[config.mk]
export PLATFORM = asap7
export DESIGN_NAME = cache_we_ctrl
export DESIGN_NICKNAME = d
export VERILOG_FILES = /design/src/rtl/cache_ctrl_pkg.sv /design/src/rtl/component_register.sv /design/src/rtl/cache_we_ctrl.sv
export SDC_FILE = /design/constraint.sdc
export NUM_CORES = 1
export LEC_CHECK = 0
export BUFFER_PORTS_ARGS = -buffer_cell BUFx2_ASAP7_75t_R
export CORE_ASPECT_RATIO = 0.7
export CORE_MARGIN = 1
export CORE_UTILIZATION = 54
export CORNER = BC
export DETAILED_ROUTE_END_ITERATION = 8
export PLACE_DENSITY_LB_ADDON = 0.25
export RECOVER_POWER = 50
export SYNTH_ARGS = -nofsm -noshare
export SYNTH_HDL_FRONTEND = slang
export SYNTH_HIERARCHICAL = 1
export SYNTH_MINIMUM_KEEP_SIZE = 0
export SYNTH_SLANG_ARGS = --single-unit
[constraint.sdc]
# times in ps, capacitances in fF
create_clock -name clk -period 260 [get_ports clk]
set_clock_uncertainty 20 [all_clocks]
set_input_delay 52 -clock clk [delete_from_list [all_inputs] [get_ports clk]]
set_output_delay 52 -clock clk [all_outputs]
set_load 10 [all_outputs]
[src/rtl/cache_ctrl_pkg.sv]
// Shared types for the cache controllers: fill FSM states and way-index sizing.
// Pure declarations; no logic, latency or flow control of its own.
package cache_ctrl_pkg;

  typedef enum logic [1:0] {
    IDLE     = 2'd0,
    WAIT_MEM = 2'd1,
    FILL     = 2'd2
  } fill_state_e;

  // A single-way cache still carries a 1-bit way index so ports never collapse to zero width.
  function automatic int way_width(input int ways);
    return (ways > 1) ? $clog2(ways) : 1;
  endfunction

endpackage

[src/rtl/component_register.sv]
// Generic enabled register with asynchronous active-low clear.
// One-cycle latency from d to q when en is high; no backpressure.
module component_register #(
  parameter int               WIDTH     = 1,
  parameter logic [WIDTH-1:0] RESET_VAL = '0
) (
  input  logic             clk,
  input  logic             rst,
  input  logic             en,
  input  logic [WIDTH-1:0] d,
  output logic [WIDTH-1:0] q
);

  always_ff @(posedge clk or negedge rst) begin
    if (!rst) begin
      q <= RESET_VAL;
    end else if (en) begin
      q <= d;
    end
  end

endmodule

[src/rtl/cache_we_ctrl.sv]
// Cache array write strobe / way select for CPU write hits, write-allocate misses and memory refills.
// Write strobes are combinational (0 cycles); a read miss stalls the CPU until the one-cycle FILL completes.
module cache_we_ctrl
  import cache_ctrl_pkg::*;
#(
  parameter int  WAYS           = 2,
  parameter int  WRITE_ALLOCATE = 0,
  parameter int  CNT_W          = 16,
  localparam int WAY_W          = way_width(WAYS)
) (
  input  logic             clk,
  input  logic             rst,
  input  logic             we,
  input  logic             re,
  input  logic             hit,
  input  logic [WAY_W-1:0] hit_way,
  input  logic             mem_ready,
  output logic             cache_we,
  output logic [WAY_W-1:0] we_way,
  output logic             fill_sel,
  output logic             mem_req,
  output logic             stall,
  output logic [CNT_W-1:0] miss_count
);

  fill_state_e      state;
  logic [WAY_W-1:0] victim;
  logic [WAY_W-1:0] victim_nxt;
  logic             in_idle;
  logic             wr_miss;
  logic             rd_miss;
  logic             alloc;
  logic             advance;

  assign in_idle = (state == IDLE);
  assign wr_miss = in_idle & we & ~hit;
  // A simultaneous write takes priority; the CPU re-presents the read later.
  assign rd_miss = in_idle & re & ~we & ~hit;
  assign alloc   = wr_miss & (WRITE_ALLOCATE != 0);
  assign advance = alloc | (state == FILL);

  assign victim_nxt = (WAYS == 1) ? '0 : victim + WAY_W'(1);

  component_register #(
    .WIDTH (WAY_W)
  ) u_victim (
    .clk (clk),
    .rst (rst),
    .en  (advance),
    .d   (victim_nxt),
    .q   (victim)
  );

  always_ff @(posedge clk or negedge rst) begin
    if (!rst) begin
      state      <= IDLE;
      mem_req    <= 1'b0;
      miss_count <= '0;
    end else begin
      if ((wr_miss || rd_miss) && (miss_count != {CNT_W{1'b1}})) begin
        miss_count <= miss_count + CNT_W'(1);
      end
      case (state)
        IDLE: begin
          if (rd_miss) begin
            state   <= WAIT_MEM;
            mem_req <= 1'b1;
          end
        end
        WAIT_MEM: begin
          if (mem_ready) begin
            state   <= FILL;
            mem_req <= 1'b0;
          end
        end
        FILL: begin
          state <= IDLE;
        end
        default: begin
          state   <= IDLE;
          mem_req <= 1'b0;
        end
      endcase
    end
  end

  // Strobes are gated by reset so an aborted fill can never produce a partial write.
  always_comb begin
    cache_we = 1'b0;
    we_way   = '0;
    fill_sel = 1'b0;
    stall    = 1'b0;
    if (rst) begin
      case (state)
        IDLE: begin
          stall = rd_miss;
          if (we && hit) begin
            cache_we = 1'b1;
            we_way   = hit_way;
          end else if (alloc) begin
            cache_we = 1'b1;
            we_way   = victim;
          end
        end
        WAIT_MEM: begin
          stall = 1'b1;
        end
        FILL: begin
          cache_we = 1'b1;
          we_way   = victim;
          fill_sel = 1'b1;
          stall    = 1'b1;
        end
        default: begin
          stall = 1'b0;
        end
      endcase
    end
  end

endmodule

=== Word level (Yosys, flattened, before mapping) ===
Cells that the tools add are included.

* Register bits: 20
* Input bits: 7
* Output and inout bits: 21
* Word-level logic and storage cells: 42

* Add/subtract/negate cells: 2
* Equality and inequality tests: 5
* Mux-type cells: 16
* Bitwise logic cells: 8
* Reduce and logical (&&, ||, !) cells: 7

{| class="wikitable"
|+ Operators by type and width
! operator !! count
|-
| 16-bit by 1-bit adder with 16-bit output (second input constant) || 1
|-
| 16-bit != test (second input constant) || 1
|-
| 1-bit two-way mux || 9
|-
| 1-bit one-hot mux with 2 select lines || 3
|-
| 1-bit AND || 5
|-
| 2-bit two-way mux || 2
|-
| 2-bit one-hot mux with 2 select lines || 1
|-
| 1-bit NOT || 3
|-
| 1-bit one-hot mux with 3 select lines || 1
|-
| 3-bit AND reduction || 1
|-
| 2-bit by 1-bit == test with 1-bit output (second input constant) || 1
|-
| 2-bit == test (second input constant) || 1
|-
| 1-bit logical AND || 2
|-
| 2-bit logical NOT || 1
|-
| 2-bit by 1-bit != test with 1-bit output (second input constant) || 1
|-
| 2-bit != test (second input constant) || 1
|-
| 2-bit AND reduction || 1
|-
| 2-bit OR reduction || 1
|-
| 1-bit adder (second input constant) || 1
|-
| 1-bit logical OR || 1
|}

=== Depth between registers and ports, before layout ===
Gate-level depths: netlist of run 1.

* Depth in word-level cells: 6
* Mapped depth: 6
* Depth with buffers taken out: 5

=== Modules after synthesis ===
The synthesis of run 1 kept the hierarchy.

{| class="wikitable"
|+ By module, submodules not included
! module !! times used !! cells each !! area an instance (um^2) !! sequential area each (um^2)
|-
| cache_we_ctrl || 1 || 108 || 15.469 || 7.203
|-
| component_register || 1 || 5 || 0.656 || 0.379
|}

=== Worst setup path after synthesis of run 1 ===
OpenSTA, ideal clock, no wires.

* Kind: register to register
* Start point: register miss_count[3]
* End point: register miss_count[10]
* Setup time: 16.0 ps
* Arrival: 178.4 ps
* Data required time: 224.0 ps
* Slack: 45.5 ps
* Stages on the path, launching flop included: 6
* Path buffers: 0
* Clock period less this slack: 214.5 ps
* Cell sequence: DFFASRHQNx1 > OR4x1 > OR3x1 > OR3x2 > OR3x2 > XNOR2x1

* Cells in the longest elaborated chain, start to end: 2
* Elaborated cells between the ends (all ways): 3
* Classes of those cells: 1 x add/sub; 1 x eq/ne; 1 x reduce/logical

{| class="wikitable"
|+ RTL lines
! item !! RTL line !! source
|-
| from (decl) || cache_we_ctrl.sv:23 || <nowiki>output logic [CNT_W-1:0] miss_count</nowiki>
|-
| from (signal assigned) || cache_we_ctrl.sv:61 || <nowiki>miss_count <= miss_count + CNT_W'(1);</nowiki>
|-
| branches (longest 2 deep; another with 16-bit by 1-bit adder with 16-bit output) || -- ||
|}

Several ways; the timed one is not identified.
A chain may end at the register's enable or synchronous reset.

=== Final worst setup path of run 1 ===
* Start point: register state[1]
* End point: output port we_way

* Cells in the longest elaborated chain, start to end: 3
* Elaborated cells between the ends (all ways): 4
* Classes of those cells: 1 x eq/ne; 2 x mux; 1 x reduce/logical

{| class="wikitable"
|+ RTL lines
! item !! RTL line !! source
|-
| from (decl) || cache_we_ctrl.sv:26 || <nowiki>fill_state_e state;</nowiki>
|-
| from (signal assigned) || cache_we_ctrl.sv:56 || <nowiki>state <= IDLE;</nowiki>
|-
| from (signal assigned) || cache_we_ctrl.sv:66 || <nowiki>state <= WAIT_MEM;</nowiki>
|-
| from (signal assigned) || cache_we_ctrl.sv:72 || <nowiki>state <= FILL;</nowiki>
|-
| 2-bit == test or 2-bit logical NOT (tied branches) || cache_we_ctrl.sv:94 || <nowiki>case (state)</nowiki>
|-
| 1-bit one-hot mux with 2 select lines * || cache_we_ctrl.sv:94 ||
|-
| 1-bit two-way mux * || cache_we_ctrl.sv:93 || <nowiki>if (rst) begin</nowiki>
|-
| to (decl) || cache_we_ctrl.sv:19 || <nowiki>output logic [WAY_W-1:0] we_way,</nowiki>
|}

Every way passes the cells marked *; elsewhere a longest branch is shown, timed or not.

==> results.md, run 1 <==
* Final RePlAce weighted congestion at 0.503
* # IOs at 28
* Layout cell share with drive strength beyond 1 at 36.2%
* IO buf count at 27
* Crit path DAT at 178 ps
* Reg2reg path depth at 5
* Post-synth top area share at 47.0%
* H-tree Lvls at 1
* Vias at 1,131
* Setup WS post-layout at 9.70 ps
* Crit path capture: we_way
* Antenna cells at 0
* Synth-to-Final Area Change at 25.7%
* Final HPWL DP at 225 µm
* Synth Cell Area at 16.1 µm²
* Data required time of the worst path at 188 ps
* Most frequent cells in the layout: 33 x BUFx2, 24 x INVx1, 20 x DFFASRHQNx1, 20 x TIEHIx1, 6 x XNOR2x2
* Clk buf depth at 2
* Max Freq at 4.00 GHz
* Slew @ Worst Pin at 56.5 ps
* Crit. End Element: output pin
* Critical path's slowest cell: DFFASRHQNx1
* Clk root buf: BUFx2
* R2R Setup Slk at 27 ps
* Clk sinks at 20
* Detailed Route WL at 274 µm
* Yosys reg bits at 20
* Synth unique cells at 24
* Seq/Total Area, Yosys at 47.0%
* Clock-pin slew of the registers on the worst-case setup and hold paths at 25 ps
* Ys Warns at 33
* DRC at 0
* Final period demand of the worst path at 250 ps
* Number of routed nets with antenna violations at 0
* Cts bufs inserted at 3
* Nets@finish at 171
* Crit path launch type: register
* RSZ-0062 raised after global routing: no
* Initial DRC count at 24
* Die Wd at 8.53 µm
* Routed vias/inst at 5.80
* Slew HR at 82.3%
* Finished Cell Area at 20.3 µm²
* CP max FO at 7
* Reg-to-Reg Start: miss_count[8]
* Die footprint at 56.1 µm²
* GRT overflow at 0
* Drt pass-1 iters at 2
* Slew Limit Fails at 0
* Slowest stage delay, CP at 60 ps
* Commonest non-fill, non-tap cell in the layout: BUFx2
* Pleak at 10.2 nW
* Post-synth top area cell: DFFASRHQNx1
* Status: finished, final reports clean
* GR Util All Layers at 6.68%
* Initial Util at 57.6%
* PwrDens at 25,500 nW/µm²
* Worst flop-to-flop path endpoint: miss_count[4]
* Number of global-route vias before repair at 1,100
* CTS tree: built
* Total Neg Setup Slack at 0 ps
* Post-synthesis cell count at 113
* Final Cycle Share at 96.3%
* Core area at 28.0 µm²
* Crit path from: state[1]
* First-pass GRT wire length at 466 µm
* Crit Path Category: reg2out
* Row cnt at 16
* Dominant cells by area after synthesis: DFFASRHQNx1 47%, INVx1 6.5%, XNOR2x2 6.0%
* Worst path depth at 4
* HP Class: in2reg
* DIE HEIGHT at 6.57 µm
* Critical path cell sequence: AND4x1 -> AO21x1 -> AND3x1 -> BUFx2
* CP top delay family: flip-flops
* Buf/Inv on CP at 1
* Pre-CTS setup slack at 26.3 ps
* Pin count of the biggest net entering global routing at 17
* Cell Area, Placed at 19.8 µm²
* Clock Latency Late Sink at 35 ps
* Design Power at 0.000516 W
* Maximum VDD drop at 7380 µV
* Final Hold Vio Count at 0
* Setup-failing EPs final at 0
* Post-Syn Area per Cell at 0.143 µm²
* DR WL/cell at 1.41 µm
* CTS resizes at 0
* Max Cap Violations at 0
==> through the flow <==
stage          std cells  hold WS, ps  utilization, %
3_3_place_gp         190         19.0            70.8
3_5_place_dp         190         20.3            70.8
5_1_grt              195         7.58            72.4
2_1_floorplan        131         15.1               -
4_1_cts              195         7.59            72.5
6_report             195         7.75            72.4
==> layer usage <==
metal	vias to the layer above	GRT usage [%]	routed length (µm)
M7	-	0	0
M1	436	-	-
M4	21	3.31	30
M3	73	13.3	129
M6	0	0	0
M5	0	2.00	13
M2	601	14.2	100
==> synth_stat cells <==
master	count
AND2x2	4
AND3x1	5
AND4x1	1
AO21x1	5
AO21x2	1
AO22x1	2
BUFx2	1
BUFx3	1
DFFASRHQNx1	20
INVx1	24
NAND2x1	1
NOR2x1	5
NOR3x1	3
OA21x2	5
OAI21x1	4
OR2x2	2
OR2x4	1
OR3x1	5
OR3x2	4
OR3x4	2
OR4x1	5
TIEHIx1	2
XNOR2x1	4
XNOR2x2	6
==> sequential cells by signal (all words and copies together), names as in the netlist <==
register,flops
mem_req,1
state,2
u_victim/q,1
miss_count,16
==> worst min path at each step <==
stage,start,end,slack [ps],cells past startpoint
finish,mem_ready,state[1],8,2
global route,mem_ready,state[1],8,2
CTS,mem_ready,state[1],8,2
detailed placement,miss_count[15],miss_count[15],20,1
global placement,miss_count[15],miss_count[15],19,1
floorplan,rst,mem_req,15,0
==> power breakdown <==
part	switching, W	internal [W]
clock network	0.0000348	0.0000329
registers	0.0000357	0.000149
logic	0.000170	0.0000933
==> timing repair <==
| action | 4_1_cts | 5_1_grt |
|---|---|---|
| endpoints found under the hold margin | 11 | 0 |
| hold buffers | 1 | 0 |
| setup buffers | 0 | 0 |
==> layout make-up <==
cell class	count	area [µm²]
tie	20	0.875
tap	32	0.933
multi-input combinational	65	7.25
inverter	24	1.05
fill	175	7.73
clock buffer	4	0.394
sequential	20	7.58
timing repair buffer	30	2.19
==> kinds of logic after synthesis <==
| group | share of synthesized area [%] |
|---|---|
| compound gates | 11.0 |
| buf+inv | 7.50 |
| simple gates | 23.6 |
| other cells | 0.542 |
| flops | 47.0 |
| xor+xnor | 10.3 |
No activity file was read; power rests on OpenSTA's default activity.
==> run 2, diff against run 1 <==
PLACE_DENSITY = 0.92   (was not set)
PLACE_DENSITY_LB_ADDON = not set   (was 0.25)
==> results.md, run 2 (same netlist as run 1, synthesis figures left out) <==
* Logic pwr share at 51.1%
* Psw at 0.000243 W
* Slew @ Worst Pin at 57.8 ps
* Cell Area, Placed at 19.8 µm²
* Setup-failing EPs final at 0
* Cts bufs inserted at 3
* GRT M4 Usage at 3.70%
* Clk sinks at 20
* DRC at 0
* # IOs at 28
* Largest Register: miss_count
* IO buf count at 27
* Commonest non-fill, non-tap cell in the layout: BUFx2
* HP Class: in2async
* Pin count of the biggest net entering global routing at 16
* Slowest stage delay, CP at 60 ps
* Initial DRC count at 26
* Initial Util at 57.6%
* Status: finished, final reports clean
* Number of global-route vias before repair at 1,113
* Core area at 28.0 µm²
* Total Neg Setup Slack at 0 ps
* Buf/Inv on CP at 1
* Sw Ratio at 46.9%
* Max Cap Violations at 0
* Setup WS post-layout at 9.28 ps
* Fillers at 154
* PwrDens at 25,600 nW/µm²
* Row cnt at 16
* Share of power burned in registers at 35.8%
* Final RePlAce weighted congestion at 0.496
* Final Hold Vio Count at 0
* Worst flop-to-flop path endpoint: miss_count[4]
* Finished Cell Area at 20.3 µm²
* Synth-to-Final Area Change at 25.7%
* Crit path from: state[1]
* Final Cycle Share at 96.4%
* Biggest regs: miss_count: 16 flops, state: 2 flops
* Critical path cell sequence: AND4x1 -> AO21x1 -> AND3x1 -> BUFx2
* Routed vias/inst at 5.94
* M3 Usage GRT at 13.4%
* Vias at 1,158
* Multi-input gate area at 7.25 µm²
* Register area at 7.58 µm²
* Critical path's slowest cell: DFFASRHQNx1
* Clock-pin slew of the registers on the worst-case setup and hold paths at 24 ps
* Number of routed nets with antenna violations at 0
* DR WL/cell at 1.46 µm
* Crit Path Category: reg2out
* Clk network pwr share at 13.1%
* CTS resizes at 0
* Drt pass-1 iters at 2
* Design Power at 0.000518 W
* Slew HR at 81.9%
* Reg-to-Reg Start: miss_count[9]
* Clock Latency Late Sink at 34 ps
* H-tree Lvls at 1
* Die footprint at 56.1 µm²
* Internal power at 0.000275 W
* Antenna cells at 0
* Die Wd at 8.53 µm
* Pre-CTS setup slack at 26.1 ps
* Maximum VDD drop at 4080 µV
* GR Util All Layers at 6.83%
* RSZ-0062 raised after global routing: no
* Top Usage Layer GRT: M2
* Nets@finish at 171
* GRT overflow at 0
* R2R Setup Slk at 29 ps
* Crit path DAT at 179 ps
* GRT M2 Usage at 14.8%
* Pleak at 10.2 nW
* Crit path launch type: register
* CP max FO at 7
* Setup Buffers After CTS at 0
* DIE HEIGHT at 6.57 µm
* Slew Limit Fails at 0
* Most frequent cells in the layout: 33 x BUFx2, 24 x INVx1, 20 x DFFASRHQNx1, 20 x TIEHIx1, 6 x XNOR2x2
* Reg2reg path depth at 5
* Data required time of the worst path at 188 ps
* Final period demand of the worst path at 251 ps
* Clk root buf: BUFx2
* Final HPWL DP at 231 µm
* CTS tree: built
* Layout cell share with drive strength beyond 1 at 36.2%
* Crit. End Element: output pin
* First-pass GRT wire length at 474 µm
* Largest register FFs at 16
* Max Freq at 3.99 GHz
* CP top delay family: flip-flops
* Detailed Route WL at 284 µm
* Clk buf depth at 2
-- run 2: cell type report --
| type | count | area share [%] |
|---|---|---|
| clock buffer | 4 | 1.94 |
| inverter | 24 | 5.18 |
| multi-input combinational | 65 | 35.8 |
| sequential | 20 | 37.4 |
| tap | 32 | 4.60 |
| tie | 20 | 4.32 |
| timing repair buffer | 30 | 10.8 |
-- run 2: routing by layer --
metal,up-vias,routed length [µm]
M7,-,0
M3,79,133
M6,0,0
M5,0,12
M1,435,-
M2,625,104
M4,19,32
-- run 2: worst max path at each step --
| stage | slack, ps | end | depth (start not counted) |
|---|---|---|---|
| floorplan | 46 | miss_count[10] | 5 |
| global placement | 28 | miss_count[11] | 6 |
| detailed placement | 26 | miss_count[11] | 6 |
| CTS | 10 | we_way | 4 |
| global route | 4 | we_way | 4 |
| finish | 9 | we_way | 4 |
-- run 2: stage by stage --
stage	hold slack [ps]	utilization [%]	instances
final	8.64	72.4	195
after global routing	6.81	72.4	195
after CTS	8.35	72.5	195
after detailed placement	20.0	70.8	190
after global placement	18.9	70.8	190
after floorplan	15.1	-	131
-- run 2: what timing repair did --
action | in CTS | in global routing
hold buffers | 1 | 0
setup endpoints to repair | 0 | 0
hold endpoints to repair | 10 | 0
-- run 2: power groups by stage --
stage / combinational (W) / sequential [W] / clock [W]
after floorplan: 0.000219 / 0.000183 / 0
after global placement: 0.000263 / 0.000186 / 0
after detailed placement: 0.000265 / 0.000188 / 0
after CTS: 0.000266 / 0.000185 / 0.0000688
after global routing: 0.000273 / 0.000187 / 0.0000723
final: 0.000265 / 0.000185 / 0.0000680
